$ cat config.mk
export PLATFORM = ihp-sg13g2
export DESIGN_NAME = level_to_pulse_array
export DESIGN_NICKNAME = d
export VERILOG_FILES = /design/src/rtl/ltp_pkg.sv /design/src/rtl/ltp_channel.sv /design/src/rtl/level_to_pulse_array.sv
export SDC_FILE = /design/constraint.sdc
export NUM_CORES = 1
export LEC_CHECK = 0
export BUFFER_PORTS_ARGS = -buffer_cell sg13g2_buf_2
export CAP_MARGIN = 15
export CORE_MARGIN = 24
export CORE_UTILIZATION = 30
export DETAILED_ROUTE_END_ITERATION = 12
export HOLD_SLACK_MARGIN = 0.1
export SKIP_CTS_REPAIR_TIMING = 1
export SYNTH_ARGS = -nofsm -noshare
export SYNTH_HDL_FRONTEND = slang
export SYNTH_SLANG_ARGS = --single-unit
$ cat constraint.sdc
create_clock -name Clock -period 0.9 [get_ports Clock]
set_input_delay 0.135 -clock Clock [delete_from_list [all_inputs] [get_ports Clock]]
set_output_delay 0.135 -clock Clock [all_outputs]
set_load 0.01 [all_outputs]
$ cat src/rtl/ltp_pkg.sv
// ltp_pkg: shared definitions for the level_to_pulse_array block.
// Holds the Mode encodings, the per-channel FSM state encoding, the
// released-level constant and small decode helpers for the pulse mode.
package ltp_pkg;

  // Pulse mode encodings (shared by all channels); 2'b11 behaves as press
  localparam logic [1:0] LTP_MODE_PRESS   = 2'b00;
  localparam logic [1:0] LTP_MODE_RELEASE = 2'b01;
  localparam logic [1:0] LTP_MODE_BOTH    = 2'b10;

  // Raw button lines are active-low, so an idle button reads as 1
  localparam logic LTP_LEVEL_RELEASED = 1'b1;

  // Per-channel debounce FSM
  typedef enum logic [1:0] {
    LTP_RELEASED     = 2'b00,
    LTP_PRESS_WAIT   = 2'b01,
    LTP_PRESSED      = 2'b10,
    LTP_RELEASE_WAIT = 2'b11
  } ltp_state_e;

  // True when an accepted press (or an auto-repeat) should raise Pulse
  function automatic logic ltp_press_enabled(input logic [1:0] mode);
    logic en;
    case (mode)
      LTP_MODE_PRESS:   en = 1'b1;
      LTP_MODE_RELEASE: en = 1'b0;
      LTP_MODE_BOTH:    en = 1'b1;
      default:          en = 1'b1;
    endcase
    return en;
  endfunction

  // True when an accepted release should raise Pulse
  function automatic logic ltp_release_enabled(input logic [1:0] mode);
    logic en;
    case (mode)
      LTP_MODE_PRESS:   en = 1'b0;
      LTP_MODE_RELEASE: en = 1'b1;
      LTP_MODE_BOTH:    en = 1'b1;
      default:          en = 1'b0;
    endcase
    return en;
  endfunction

  // Debounced "held" view of a state: pressed until the release is accepted
  function automatic logic ltp_is_held(input ltp_state_e st);
    logic held;
    case (st)
      LTP_PRESSED:      held = 1'b1;
      LTP_RELEASE_WAIT: held = 1'b1;
      LTP_RELEASED:     held = 1'b0;
      LTP_PRESS_WAIT:   held = 1'b0;
      default:          held = 1'b0;
    endcase
    return held;
  endfunction

endpackage

$ cat src/rtl/ltp_channel.sv
// ltp_channel: one button channel of level_to_pulse_array.
// 2-flop synchronizer -> 4-state debounce FSM with a saturating counter ->
// registered Pulse/Held. Optional auto-repeat is built only when the
// macro LTP_AUTOREPEAT_EN is defined.
module ltp_channel
  import ltp_pkg::*;
#(
  parameter int DEBOUNCE_CYCLES = 16,
  parameter int REPEAT_DELAY    = 1000,
  parameter int REPEAT_PERIOD   = 250
) (
  input  logic       Clock,
  input  logic       Reset,
  input  logic       Level,
  input  logic [1:0] Mode,
  output logic       Pulse,
  output logic       Held
);

  // Debounce counter sizing; DEBOUNCE_CYCLES >= 2 keeps CW >= 2
  localparam int             CW       = $clog2(DEBOUNCE_CYCLES + 1);
  localparam logic [CW-1:0] CNT_ZERO = CW'(1'b0);
  localparam logic [CW-1:0] CNT_ONE  = CW'(1'b1);
  localparam logic [CW-1:0] CNT_MAX  = {CW{1'b1}};
  // The edge that would bring the count to DEBOUNCE_CYCLES accepts the change
  localparam logic [CW-1:0] DB_LAST  = CW'(DEBOUNCE_CYCLES - 1);

  logic [1:0]    sync_r;
  logic          sample_pressed_s;
  ltp_state_e    state_r;
  ltp_state_e    state_s;
  logic [CW-1:0] cnt_r;
  logic [CW-1:0] cnt_s;
  logic          pulse_r;
  logic          pulse_s;
  logic          held_r;
  logic          held_s;
  logic          rpt_fire_s;

  // Saturating increment so the debounce counter can never wrap
  function automatic logic [CW-1:0] cnt_inc(input logic [CW-1:0] v);
    logic [CW-1:0] r;
    if (v == CNT_MAX) begin
      r = v;
    end else begin
      r = v + CNT_ONE;
    end
    return r;
  endfunction

  // Two-flop synchronizer; cleared to the idle (released) line level
  always_ff @(posedge Clock) begin
    if (Reset) begin
      sync_r <= {2{LTP_LEVEL_RELEASED}};
    end else begin
      sync_r <= {sync_r[0], Level};
    end
  end

  assign sample_pressed_s = (sync_r[1] != LTP_LEVEL_RELEASED);

  // FSM state, debounce counter and registered outputs
  always_ff @(posedge Clock) begin
    if (Reset) begin
      state_r <= LTP_RELEASED;
      cnt_r   <= CNT_ZERO;
      pulse_r <= 1'b0;
      held_r  <= 1'b0;
    end else begin
      state_r <= state_s;
      cnt_r   <= cnt_s;
      pulse_r <= pulse_s;
      held_r  <= held_s;
    end
  end

  // Next-state and counter: a change is accepted after DEBOUNCE_CYCLES
  // consecutive samples of the new level; any bounce returns to the old state
  always_comb begin
    state_s = state_r;
    cnt_s   = cnt_r;
    case (state_r)
      LTP_RELEASED: begin
        if (sample_pressed_s) begin
          state_s = LTP_PRESS_WAIT;
          cnt_s   = CNT_ONE;
        end else begin
          state_s = LTP_RELEASED;
          cnt_s   = CNT_ZERO;
        end
      end
      LTP_PRESS_WAIT: begin
        if (!sample_pressed_s) begin
          state_s = LTP_RELEASED;
          cnt_s   = CNT_ZERO;
        end else if (cnt_r >= DB_LAST) begin
          state_s = LTP_PRESSED;
          cnt_s   = CNT_ZERO;
        end else begin
          state_s = LTP_PRESS_WAIT;
          cnt_s   = cnt_inc(cnt_r);
        end
      end
      LTP_PRESSED: begin
        if (!sample_pressed_s) begin
          state_s = LTP_RELEASE_WAIT;
          cnt_s   = CNT_ONE;
        end else begin
          state_s = LTP_PRESSED;
          cnt_s   = CNT_ZERO;
        end
      end
      LTP_RELEASE_WAIT: begin
        if (sample_pressed_s) begin
          state_s = LTP_PRESSED;
          cnt_s   = CNT_ZERO;
        end else if (cnt_r >= DB_LAST) begin
          state_s = LTP_RELEASED;
          cnt_s   = CNT_ZERO;
        end else begin
          state_s = LTP_RELEASE_WAIT;
          cnt_s   = cnt_inc(cnt_r);
        end
      end
      default: begin
        state_s = LTP_RELEASED;
        cnt_s   = CNT_ZERO;
      end
    endcase
  end

  // Output decode: Mode only matters on the accepting edge (or a repeat edge)
  always_comb begin
    pulse_s = 1'b0;
    held_s  = ltp_is_held(state_s);
    if ((state_r == LTP_PRESS_WAIT) && (state_s == LTP_PRESSED)) begin
      pulse_s = ltp_press_enabled(Mode);
    end else if ((state_r == LTP_RELEASE_WAIT) && (state_s == LTP_RELEASED)) begin
      pulse_s = ltp_release_enabled(Mode);
    end else if (rpt_fire_s) begin
      pulse_s = ltp_press_enabled(Mode);
    end else begin
      pulse_s = 1'b0;
    end
  end

`ifdef LTP_AUTOREPEAT_EN
  // Repeat counter sized for the longer of the two intervals
  localparam int RPT_MAX = (REPEAT_DELAY > REPEAT_PERIOD) ? REPEAT_DELAY : REPEAT_PERIOD;
  localparam int RW      = $clog2(RPT_MAX + 1);
  localparam logic [RW-1:0] RPT_ZERO         = RW'(1'b0);
  localparam logic [RW-1:0] RPT_ONE          = RW'(1'b1);
  localparam logic [RW-1:0] RPT_MAXV         = {RW{1'b1}};
  localparam logic [RW-1:0] RPT_DELAY_LAST   = RW'(REPEAT_DELAY - 1);
  localparam logic [RW-1:0] RPT_PERIOD_LAST  = RW'(REPEAT_PERIOD - 1);

  logic [RW-1:0] rpt_cnt_r;
  logic [RW-1:0] rpt_cnt_s;
  logic          rpt_first_r;
  logic          rpt_first_s;
  logic [RW-1:0] rpt_target_s;

  // Repeat counter register; restarts from the delay phase on reset
  always_ff @(posedge Clock) begin
    if (Reset) begin
      rpt_cnt_r   <= RPT_ZERO;
      rpt_first_r <= 1'b1;
    end else begin
      rpt_cnt_r   <= rpt_cnt_s;
      rpt_first_r <= rpt_first_s;
    end
  end

  // Repeat timing: counts edges spent in PRESSED; first interval is
  // REPEAT_DELAY, later ones REPEAT_PERIOD. Runs independently of Mode.
  always_comb begin
    rpt_fire_s   = 1'b0;
    rpt_cnt_s    = rpt_cnt_r;
    rpt_first_s  = rpt_first_r;
    rpt_target_s = rpt_first_r ? RPT_DELAY_LAST : RPT_PERIOD_LAST;
    if ((state_r != LTP_PRESSED) || (state_s != LTP_PRESSED)) begin
      rpt_cnt_s   = RPT_ZERO;
      rpt_first_s = 1'b1;
    end else if (rpt_cnt_r >= rpt_target_s) begin
      rpt_fire_s  = 1'b1;
      rpt_cnt_s   = RPT_ZERO;
      rpt_first_s = 1'b0;
    end else if (rpt_cnt_r == RPT_MAXV) begin
      rpt_cnt_s   = rpt_cnt_r;
    end else begin
      rpt_cnt_s   = rpt_cnt_r + RPT_ONE;
    end
  end
`else
  // No repeat hardware: a held button yields a single press pulse
  logic unused_rpt_cfg_s;
  assign unused_rpt_cfg_s = ^{REPEAT_DELAY, REPEAT_PERIOD};
  assign rpt_fire_s       = 1'b0;
`endif

  assign Pulse = pulse_r;
  assign Held  = held_r;

endmodule

$ cat src/rtl/level_to_pulse_array.sv
// level_to_pulse_array: CHANNELS independent debounced button channels
// turning active-low raw levels into one-cycle event pulses plus a
// debounced held state. Optional auto-repeat: define LTP_AUTOREPEAT_EN.
module level_to_pulse_array
  import ltp_pkg::*;
#(
  parameter int CHANNELS        = 4,
  parameter int DEBOUNCE_CYCLES = 16,
  parameter int REPEAT_DELAY    = 1000,
  parameter int REPEAT_PERIOD   = 250
) (
  input  logic                Clock,
  input  logic                Reset,
  input  logic [CHANNELS-1:0] Level,
  input  logic [1:0]          Mode,
  output logic [CHANNELS-1:0] Pulse,
  output logic [CHANNELS-1:0] Held
);

  // One fully independent channel per button; each drives its own
  // registered Pulse/Held bit so simultaneous events line up naturally
  for (genvar i = 0; i < CHANNELS; i++) begin : g_ch
    ltp_channel #(
      .DEBOUNCE_CYCLES (DEBOUNCE_CYCLES),
      .REPEAT_DELAY    (REPEAT_DELAY),
      .REPEAT_PERIOD   (REPEAT_PERIOD)
    ) u_ch (
      .Clock (Clock),
      .Reset (Reset),
      .Level (Level[i]),
      .Mode  (Mode),
      .Pulse (Pulse[i]),
      .Held  (Held[i])
    );
  end

endmodule

==> impl_metrics.toml, run 1 <==
[outcome]
status = "finished clean"

[sta]
rsz0062_at_grt = "no"
worst_pin_slew_ps = 229.0
finalSetupViolCount = 0
hold_slack_ps = 113.5
max-slew-margin-rel_pct = 90.87
max_freq_mhz = 1292
drv_fanout = 0
finalHoldViolations = 0
finClkSkew_ps = 1.210
final.setup.tns_ps = 0
period_share_pct = 86.01
min_period_ps = 774.1
drv_slew = 0

[floorplanning]
rows = 25
core_mm2 = 0.009299
die_h_um = 146.6
taps = 0
die_w_um = 146.6
io_pins = 16
die-area_mm2 = 0.02148
start_util_pct = 31.34

[yosys]
synthCells = 153
synth.area.top_cells = "dfrbpq_1, xnor2_1, nand2_1"
yosysTopAreaCellShare_pct = 60.53
yosysTopAreaCell = "dfrbpq_1"
synth_cell_types = 18
synth.avg_cell_area_um2 = 19.05
syn_area_mm2 = 0.002914
ys_ff_latch = 36
synthFlopType = "dfrbpq_1"
ys_seq_area_share_pct = 60.53
synth_warnings = 1

[critical_path]
startpoint_type = "flop"
cp_max_fo = 7
critPathRequiredTime_ps = 1010
end_kind = "flop"
critPathKind = "flop to flop"
cp_data_arrival_time_ps = 880

[power]
ir_worst_vdd_uv = 7511
p_comb_share_pct = 2.8
seq_power_share_pct = 72.4
p_clk_share_pct = 24.9
power_leakage_nw = 372.3
powerDensity_mw_per_mm2 = 862.9
p_int_mw = 2.573
switching_share_pct = 14.06
power.switching_uw = 421.1

[routing]
dr.pass1.iters = 4
post_drt_wl_per_cell_um = 18.71
ant_nets = 0
route.detailed.drc = 0
wirelength_mm = 3.986
dr_total_vias = 1041
wl_metal4_um = 8
dr.first_iter.drc_count = 51
wirelength_metal2_mm = 2.189
wl_metal3_mm = 1.788
vias_per_cell = 4.887

[clocking]
cts-buffers-inserted = 9
clk_latency_ps = 220
htreeDepth = 3
max-clock-path-buffers = 2
cts_tree = "done"
clkTransAtPathRegs_ps = 40
cts-root-buf = "buf_4"
clock-sinks = 36

[placement]
dp_hpwl_mm = 2.952
post-place-cells = 196
gp_congestion = 0.4891
postPlaceCellArea_mm2 = 0.003253
io_buffers = 15

[run]
cap_viol_max_count = 0

[cells_and_area]
finalNetCount = 219
drive_gt1_share_pct = 13.62
final_cell_area_mm2 = 0.003471
final_cells = 213
syn2layout_area_growth_pct = 19.12
nFillCells = 603
num_antenna_cells = 0

[global_routing]
grt_pass1_wl_mm = 6.242
grt_max_degree = 9
first_global_vias = 1050
overflow = 0
grt_antenna_before_repair = 0
grt.total_usage_pct = 2.718

[hold_path]
min_path_type = "input pin to flop"
path summary, 6_finish.rpt:
| check | startpoint | to | slack [ps] | cells after the start |
|---|---|---|---|---|
| setup / recovery | g_ch[3].u_ch.Held$_SDFFE_PP0P_ | g_ch[3].u_ch.cnt_r[0]$_SDFF_PP0_ | 130 | 3 |
| hold / removal | Reset | g_ch[3].u_ch.Pulse$_SDFF_PP0_ | 110 | 2 |
| setup reg to reg | g_ch[3].u_ch.Held$_SDFFE_PP0P_ | g_ch[3].u_ch.cnt_r[0]$_SDFF_PP0_ | 130 | 3 |
| hold reg to reg | g_ch[2].u_ch.sync_r[0]$_SDFF_PP1_ | g_ch[2].u_ch.sync_r[1]$_SDFF_PP1_ | 290 | 1 |
layout by cell type (no fill, tap or decap), drive strengths merged:
cell type	count
and2	12
and3	8
inv	4
a21oi	4
buf	27
or2	12
nor2	16
xnor2	12
xor2	5
dfrbpq	36
dlygate4sd3	4
a22oi	4
nand2b	1
nand3b	4
nand2	16
a221oi	4
nor3	8
tiehi	36
cell families (layout without fill, tap and decap cells):
family	Yosys count	after routing	share of synthesized area (%)
DFF	36	36	60.53
buffers and inverters	10	35	2.553
other	1	36	0.2491
and+or+nand+nor	77	77	23.48
AOI/OAI and AO/OA	12	12	4.727
xor gates and xnor gates	17	17	8.469
critical path: stages (launching register included):
cell      delay (ps)
dfrbpq_1         240
or2_1            130
a221oi_1         170
and2_1           120
routing by layer:
metal	global-route usage (%)	vias up	share of wire, %
Metal5	0	-	0
Metal3	4.704	2	45
Metal4	0	0	0.20
Metal1	-	612	-
Metal2	6.331	427	55
flip-flops by register name, summed over array words and instances (netlist names):
| register | flops |
|---|---|
| g_ch.u_ch.Held | 4 |
| g_ch.u_ch.Pulse | 4 |
| g_ch.u_ch.cnt_r | 16 |
| g_ch.u_ch.state_r | 4 |
| g_ch.u_ch.sync_r | 8 |
Yosys cell counts, types with 5 or more instances:
cell type and number:
xnor2_1 12, dfrbpq_1 36, buf_1 9, nand2_1 16, nor2_1 16, or2_1 12
nor3_1 8, xor2_1 5, and2_1 12
power by group through the flow:
stage / registers (mW) / clock network, mW / logic (mW)
6_report: 2.17 / 0.745 / 0.0829
5_1_grt: 2.17 / 0.834 / 0.0927
4_1_cts: 2.17 / 0.773 / 0.0705
3_5_place_dp: 2.19 / 0 / 0.0703
3_3_place_gp: 2.19 / 0 / 0.0698
2_1_floorplan: 2.19 / 0 / 0.0490
stage by stage:
stage | utilization [%] | total power [mW] | setup slack, ps
after floorplan | - | 2.237 | 225.0
after global placement | 34.99 | 2.261 | 112.2
after detailed placement | 34.99 | 2.262 | 109.1
after CTS | 36.62 | 3.011 | 113.6
after global routing | 37.33 | 3.095 | 57.04
final | 37.33 | 2.995 | 125.9
cell type report:
class	count	area [um^2]	area share, %
clock inverter	4	21.77	0.6273
timing repair buffer	22	225.0	6.482
sequential	36	1764	50.81
clock buffer	9	130.6	3.764
tie	36	261.3	7.527
multi-input combinational	106	1069	30.79
Power figures use the tool's default switching activity.
==> run 2: changes to the inputs <==
--- a/config.mk
+++ b/config.mk
@@ -9,5 +9,5 @@
 export CAP_MARGIN = 15
 export CORE_MARGIN = 24
-export CORE_UTILIZATION = 30
+export CORE_UTILIZATION = 35
 export DETAILED_ROUTE_END_ITERATION = 12
 export HOLD_SLACK_MARGIN = 0.1
==> constraint.sdc (replaced) <==
create_clock -name Clock -period 0.9 [get_ports Clock]
set_input_delay 0.135 -clock Clock [delete_from_list [all_inputs] [get_ports Clock]]
set_output_delay 0.135 -clock Clock [all_outputs]
set_load 0.005 [all_outputs]
==> run 2 against run 1 <==
  * Design area rose by 0.89%
  * Highest routed layer unchanged
  * Critical endpoint is now Held[0]
  * Fmax fell by 2.0%
  * Via count fell by 1.1%
  * Clock-buffer cell count did not move
==> impl_metrics.toml, run 2 (same netlist as run 1, synthesis figures left out) <==
[clocking]
clock-sinks = 36
cts_tree = "done"
max-clock-path-buffers = 2
clk_latency_ps = 220
cts-root-buf = "buf_4"
cts-buffers-inserted = 9
clkTransAtPathRegs_ps = 40
htreeDepth = 3

[cells_and_area]
final_cell_area_mm2 = 0.003502
largest_reg_flops = 16
num_antenna_cells = 0
finalNetCount = 222
most-common-layout-cells = "dfrbpq_1, tiehi, nand2_1, nor2_1, buf_2"
drive_gt1_share_pct = 13.43
top_register = "g_ch.u_ch.cnt_r"
reg_top3 = "g_ch.u_ch.cnt_r x16, g_ch.u_ch.sync_r x8"
syn2layout_area_growth_pct = 20.17

[global_routing]
grt.total_usage_pct = 2.975
grt_pass1_wl_mm = 6.127
first_global_vias = 1071
grt_antenna_before_repair = 0
grt_max_degree = 9
overflow = 0

[power]
powerDensity_mw_per_mm2 = 857.8
p_clk_share_pct = 25.1
power_leakage_nw = 288.7
seq_power_share_pct = 72.1
switching_share_pct = 14.22
p_comb_share_pct = 2.8
p_int_mw = 2.576
power.switching_uw = 427.2
ir_worst_vdd_uv = 6422

[routing]
post_drt_wl_per_cell_um = 17.36
ant_nets = 0
wirelength_mm = 3.750
dr.pass1.iters = 4
route.detailed.drc = 0
routed.top_layer = "Metal4"
wl_metal4_um = 38
vias_per_cell = 4.769
dr_total_vias = 1030
wl_metal3_mm = 1.642
dr.first_iter.drc_count = 37
wirelength_metal2_mm = 2.068

[run]
cap_viol_max_count = 0

[sta]
period_share_pct = 87.73
worst_pin_slew_ps = 190.9
rsz0062_at_grt = "no"
max_freq_mhz = 1267
final.setup.tns_ps = 0
finalHoldViolations = 0
finalSetupViolCount = 0
drv_slew = 0
max-slew-margin-rel_pct = 92.39
drv_fanout = 0
min_period_ps = 789.6
finClkSkew_ps = 4.309
hold_slack_ps = 163.7

[critical_path]
cp_max_fo = 4
startpoint_type = "flop"
critPathRequiredTime_ps = 760
cp_data_arrival_time_ps = 650
end_kind = "primary output"
critPathKind = "flop to primary output"

[floorplanning]
rows = 23
die-area_mm2 = 0.01939
start_util_pct = 36.75
io_pins = 16
die_h_um = 139.2
die_w_um = 139.2
taps = 0
core_mm2 = 0.007929

[outcome]
status = "finished clean"

[placement]
dp_hpwl_mm = 2.731
postPlaceCellArea_mm2 = 0.003268
gp_congestion = 0.4856
io_buffers = 15

[hold_path]
min_path_type = "input pin to flop"
run 2: cell types whose count changed in the layout (fill, tap and decap cells not counted), sizes merged:
cell	before	now
dlygate4sd3	4	5
buf	27	29
run 2: worst paths after layout:
path	to	depth (start not counted)	slack, ps	from
min reg2reg	g_ch[1].u_ch.sync_r[1]$_SDFF_PP1_	1	280	g_ch[1].u_ch.sync_r[0]$_SDFF_PP1_
min	g_ch[2].u_ch.cnt_r[2]$_SDFF_PP0_	3	160	Reset
max reg2reg	g_ch[3].u_ch.cnt_r[0]$_SDFF_PP0_	3	150	g_ch[3].u_ch.Held$_SDFFE_PP0P_
max	Held[0]	2	110	g_ch[0].u_ch.Held$_SDFFE_PP0P_
run 2: cell type report:
cell class	instances	area (um^2)
Sequential cell	36	1764
Clock buffer	9	130.6
Multi-Input combinational cell	106	1069
Fill cell	482	4427
Tie cell	36	261.3
Clock inverter	4	21.77
Timing Repair Buffer	25	255.8
run 2: power by group through the flow:
stage	combinational (mW)	sequential (mW)	clock (mW)
floorplan	0.0490	2.19	0
global placement	0.0699	2.19	0
detailed placement	0.0705	2.19	0
CTS	0.0708	2.17	0.786
global route	0.0959	2.17	0.860
finish	0.0849	2.17	0.752
run 2: metrics by stage:
step / cells / worst slack (ps) / util, % / total power [mW]
after floorplan: 188 / 225.0 / - / 2.237
after global placement: 198 / 140.0 / 41.21 / 2.261
after detailed placement: 198 / 147.2 / 41.21 / 2.262
after CTS: 211 / 83.21 / 43.14 / 3.022
after global routing: 216 / 29.54 / 44.16 / 3.122
final: 216 / 110.4 / 44.16 / 3.004
run 2: metal layers:
| metal | GRT usage (%) | vias up |
|---|---|---|
| Metal5 | 0 | - |
| Metal4 | 0 | 0 |
| Metal3 | 4.733 | 9 |
| Metal2 | 7.479 | 401 |
| Metal1 | - | 620 |
run 2: critical path: stages (launching register included):
cell      delay, ps
dfrbpq_1        220
buf_1           120
buf_2           100
==> run 3: changes to the inputs <==
clock period = 0.8 ns   (was 0.9 ns; I/O delays follow)
==> run 3 against run 2 <==
  * Setup slack got worse by 74 ps
  * Combinational power grew 21%
  * Critical path type is now input pin to flop
  * Die area is the same
  * Clock power increased by 13%
  * Largest power group unchanged
  * Largest cell class unchanged
==> impl_metrics.toml, run 3 (same netlist as run 1, synthesis figures left out) <==
[power]
p_comb_share_pct = 3.0
power_mw = 3.386
switching_share_pct = 14.25
seq_power_share_pct = 72.0
power.switching_uw = 482.6
powerDensity_mw_per_mm2 = 947.2
power_leakage_nw = 284.2
p_clk_share_pct = 25.0
ir_worst_vdd_uv = 3332
p_int_mw = 2.903

[placement]
postPlaceCellArea_mm2 = 0.003324
dp_hpwl_mm = 2.960
io_buffers = 15
gp_congestion = 0.4851
post-place-ws_ps = 46.04
post-place-cells = 205

[routing]
dr.first_iter.drc_count = 37
vias_per_cell = 4.804
dr_total_vias = 1076
route.detailed.drc = 0
wirelength_mm = 4.011
ant_nets = 0
dr.pass1.iters = 4
post_drt_wl_per_cell_um = 17.91

[clocking]
clk_latency_ps = 220
htreeDepth = 3
clock-sinks = 36
clkTransAtPathRegs_ps = 40
cts_tree = "done"
cts-buffers-inserted = 9
cts-root-buf = "buf_4"
max-clock-path-buffers = 2

[critical_path]
endpoint = "g_ch[2].u_ch.cnt_r[0]$_SDFF_PP0_"
end_kind = "flop"
startpoint = "Reset"
cp_max_fo = 7
ff2ff_setup_slack_ps = 50
r2r-end = "g_ch[0].u_ch.cnt_r[0]$_SDFF_PP0_"
worst_r2r_startpoint = "g_ch[0].u_ch.sync_r[1]$_SDFF_PP1_"
critPathRequiredTime_ps = 910
cp_data_arrival_time_ps = 880
critPathKind = "input pin to flop"
startpoint_type = "input pin"
worst_r2r_path_depth = 3

[cells_and_area]
reg_top3 = "g_ch.u_ch.cnt_r x16, g_ch.u_ch.sync_r x8"
most-common-layout-cells = "tiehi, dfrbpq_1, nand2_1, nor2_1, buf_2"
final_util_pct = 45.08
nFillCells = 489
multi_input_area_mm2 = 0.001069
largest_reg_flops = 16
seq_area_mm2 = 0.001771
top_register = "g_ch.u_ch.cnt_r"
syn2layout_area_growth_pct = 22.67
final_common_cell = "tiehi"
drive_gt1_share_pct = 15.18
num_antenna_cells = 0
final_cell_area_mm2 = 0.003574
final_cells = 224
finalNetCount = 230

[sta]
drv_fanout = 0
finalSetupViolCount = 0
worst_pin_slew_ps = 203.9
drv_slew = 0
final.setup.tns_ps = 0
max-slew-margin-rel_pct = 91.87
max_freq_mhz = 1309
hold_slack_ps = 164.8
rsz0062_at_grt = "no"
finalHoldViolations = 0
postLayoutSetupSlackWorst_ps = 35.96
min_period_ps = 764.0
period_share_pct = 95.51
finClkSkew_ps = 3.849

[floorplanning]
die_w_um = 139.2
rows = 23
start_util_pct = 36.75
taps = 0
die-area_mm2 = 0.01939
io_pins = 16
die_h_um = 139.2
core_mm2 = 0.007929

[hold_path]
min_path_type = "input pin to flop"

[global_routing]
first_global_vias = 1082
grt.total_usage_pct = 3.124
grt_max_degree = 9
overflow = 0
grt_pass1_wl_mm = 6.422
grt_antenna_before_repair = 0

[run]
cap_viol_max_count = 0

[outcome]
status = "finished clean"
==> run 3: changes by cell type in the layout (fill, tap and decap cells not counted) <==
| cell | previous run | this run |
|---|---|---|
| buf_1 | 4 | 11 |
| dfrbpq_1 | 36 | 32 |
| dfrbpq_2 | 0 | 4 |
| buf_4 | 9 | 10 |
==> run 3: area by class of cell <==
| type | count | share of cell area, % |
|---|---|---|
| Clock buffer | 9 | 3.655 |
| Timing Repair Buffer | 33 | 8.985 |
| Multi-Input combinational cell | 106 | 29.90 |
| Tie cell | 36 | 7.310 |
| Sequential cell | 36 | 49.54 |
| Clock inverter | 4 | 0.6091 |
==> run 3: worst max-delay path, cell delays in order <==
cell           delay, ps
buf_2                100
dlygate4sd3_1        420
a221oi_1             130
and2_1               120
==> run 3: how the worst min path moves through the flow <==
| stage | from | end | cells past startpoint |
|---|---|---|---|
| after detailed placement | g_ch[0].u_ch.sync_r[0]$_SDFF_PP1_ | g_ch[0].u_ch.sync_r[1]$_SDFF_PP1_ | 1 |
| after global placement | g_ch[0].u_ch.sync_r[0]$_SDFF_PP1_ | g_ch[0].u_ch.sync_r[1]$_SDFF_PP1_ | 1 |
| after CTS | Level[3] | g_ch[3].u_ch.sync_r[0]$_SDFF_PP1_ | 2 |
| final | Reset | g_ch[0].u_ch.state_r[0]$_SDFF_PP0_ | 3 |
| after global routing | Reset | g_ch[0].u_ch.state_r[0]$_SDFF_PP0_ | 3 |
| after floorplan | Reset | g_ch[0].u_ch.state_r[0]$_SDFF_PP0_ | 1 |
==> run 3: per-layer routing <==
metal | GRT usage (%) | vias to the layer above | wire length, um
Metal1 | - | 643 | -
Metal2 | 8.594 | 427 | 2345
Metal3 | 4.407 | 6 | 1652
Metal4 | 0 | 0 | 13
Metal5 | 0 | - | 0
==> run 3: power groups by stage <==
stage	Sequential [mW]	Combinational (mW)	Clock, mW
after floorplan	2.46	0.0551	0
after global placement	2.46	0.0847	0
after detailed placement	2.46	0.0848	0
after CTS	2.43	0.0853	0.880
after global routing	2.44	0.117	0.965
final	2.44	0.103	0.846
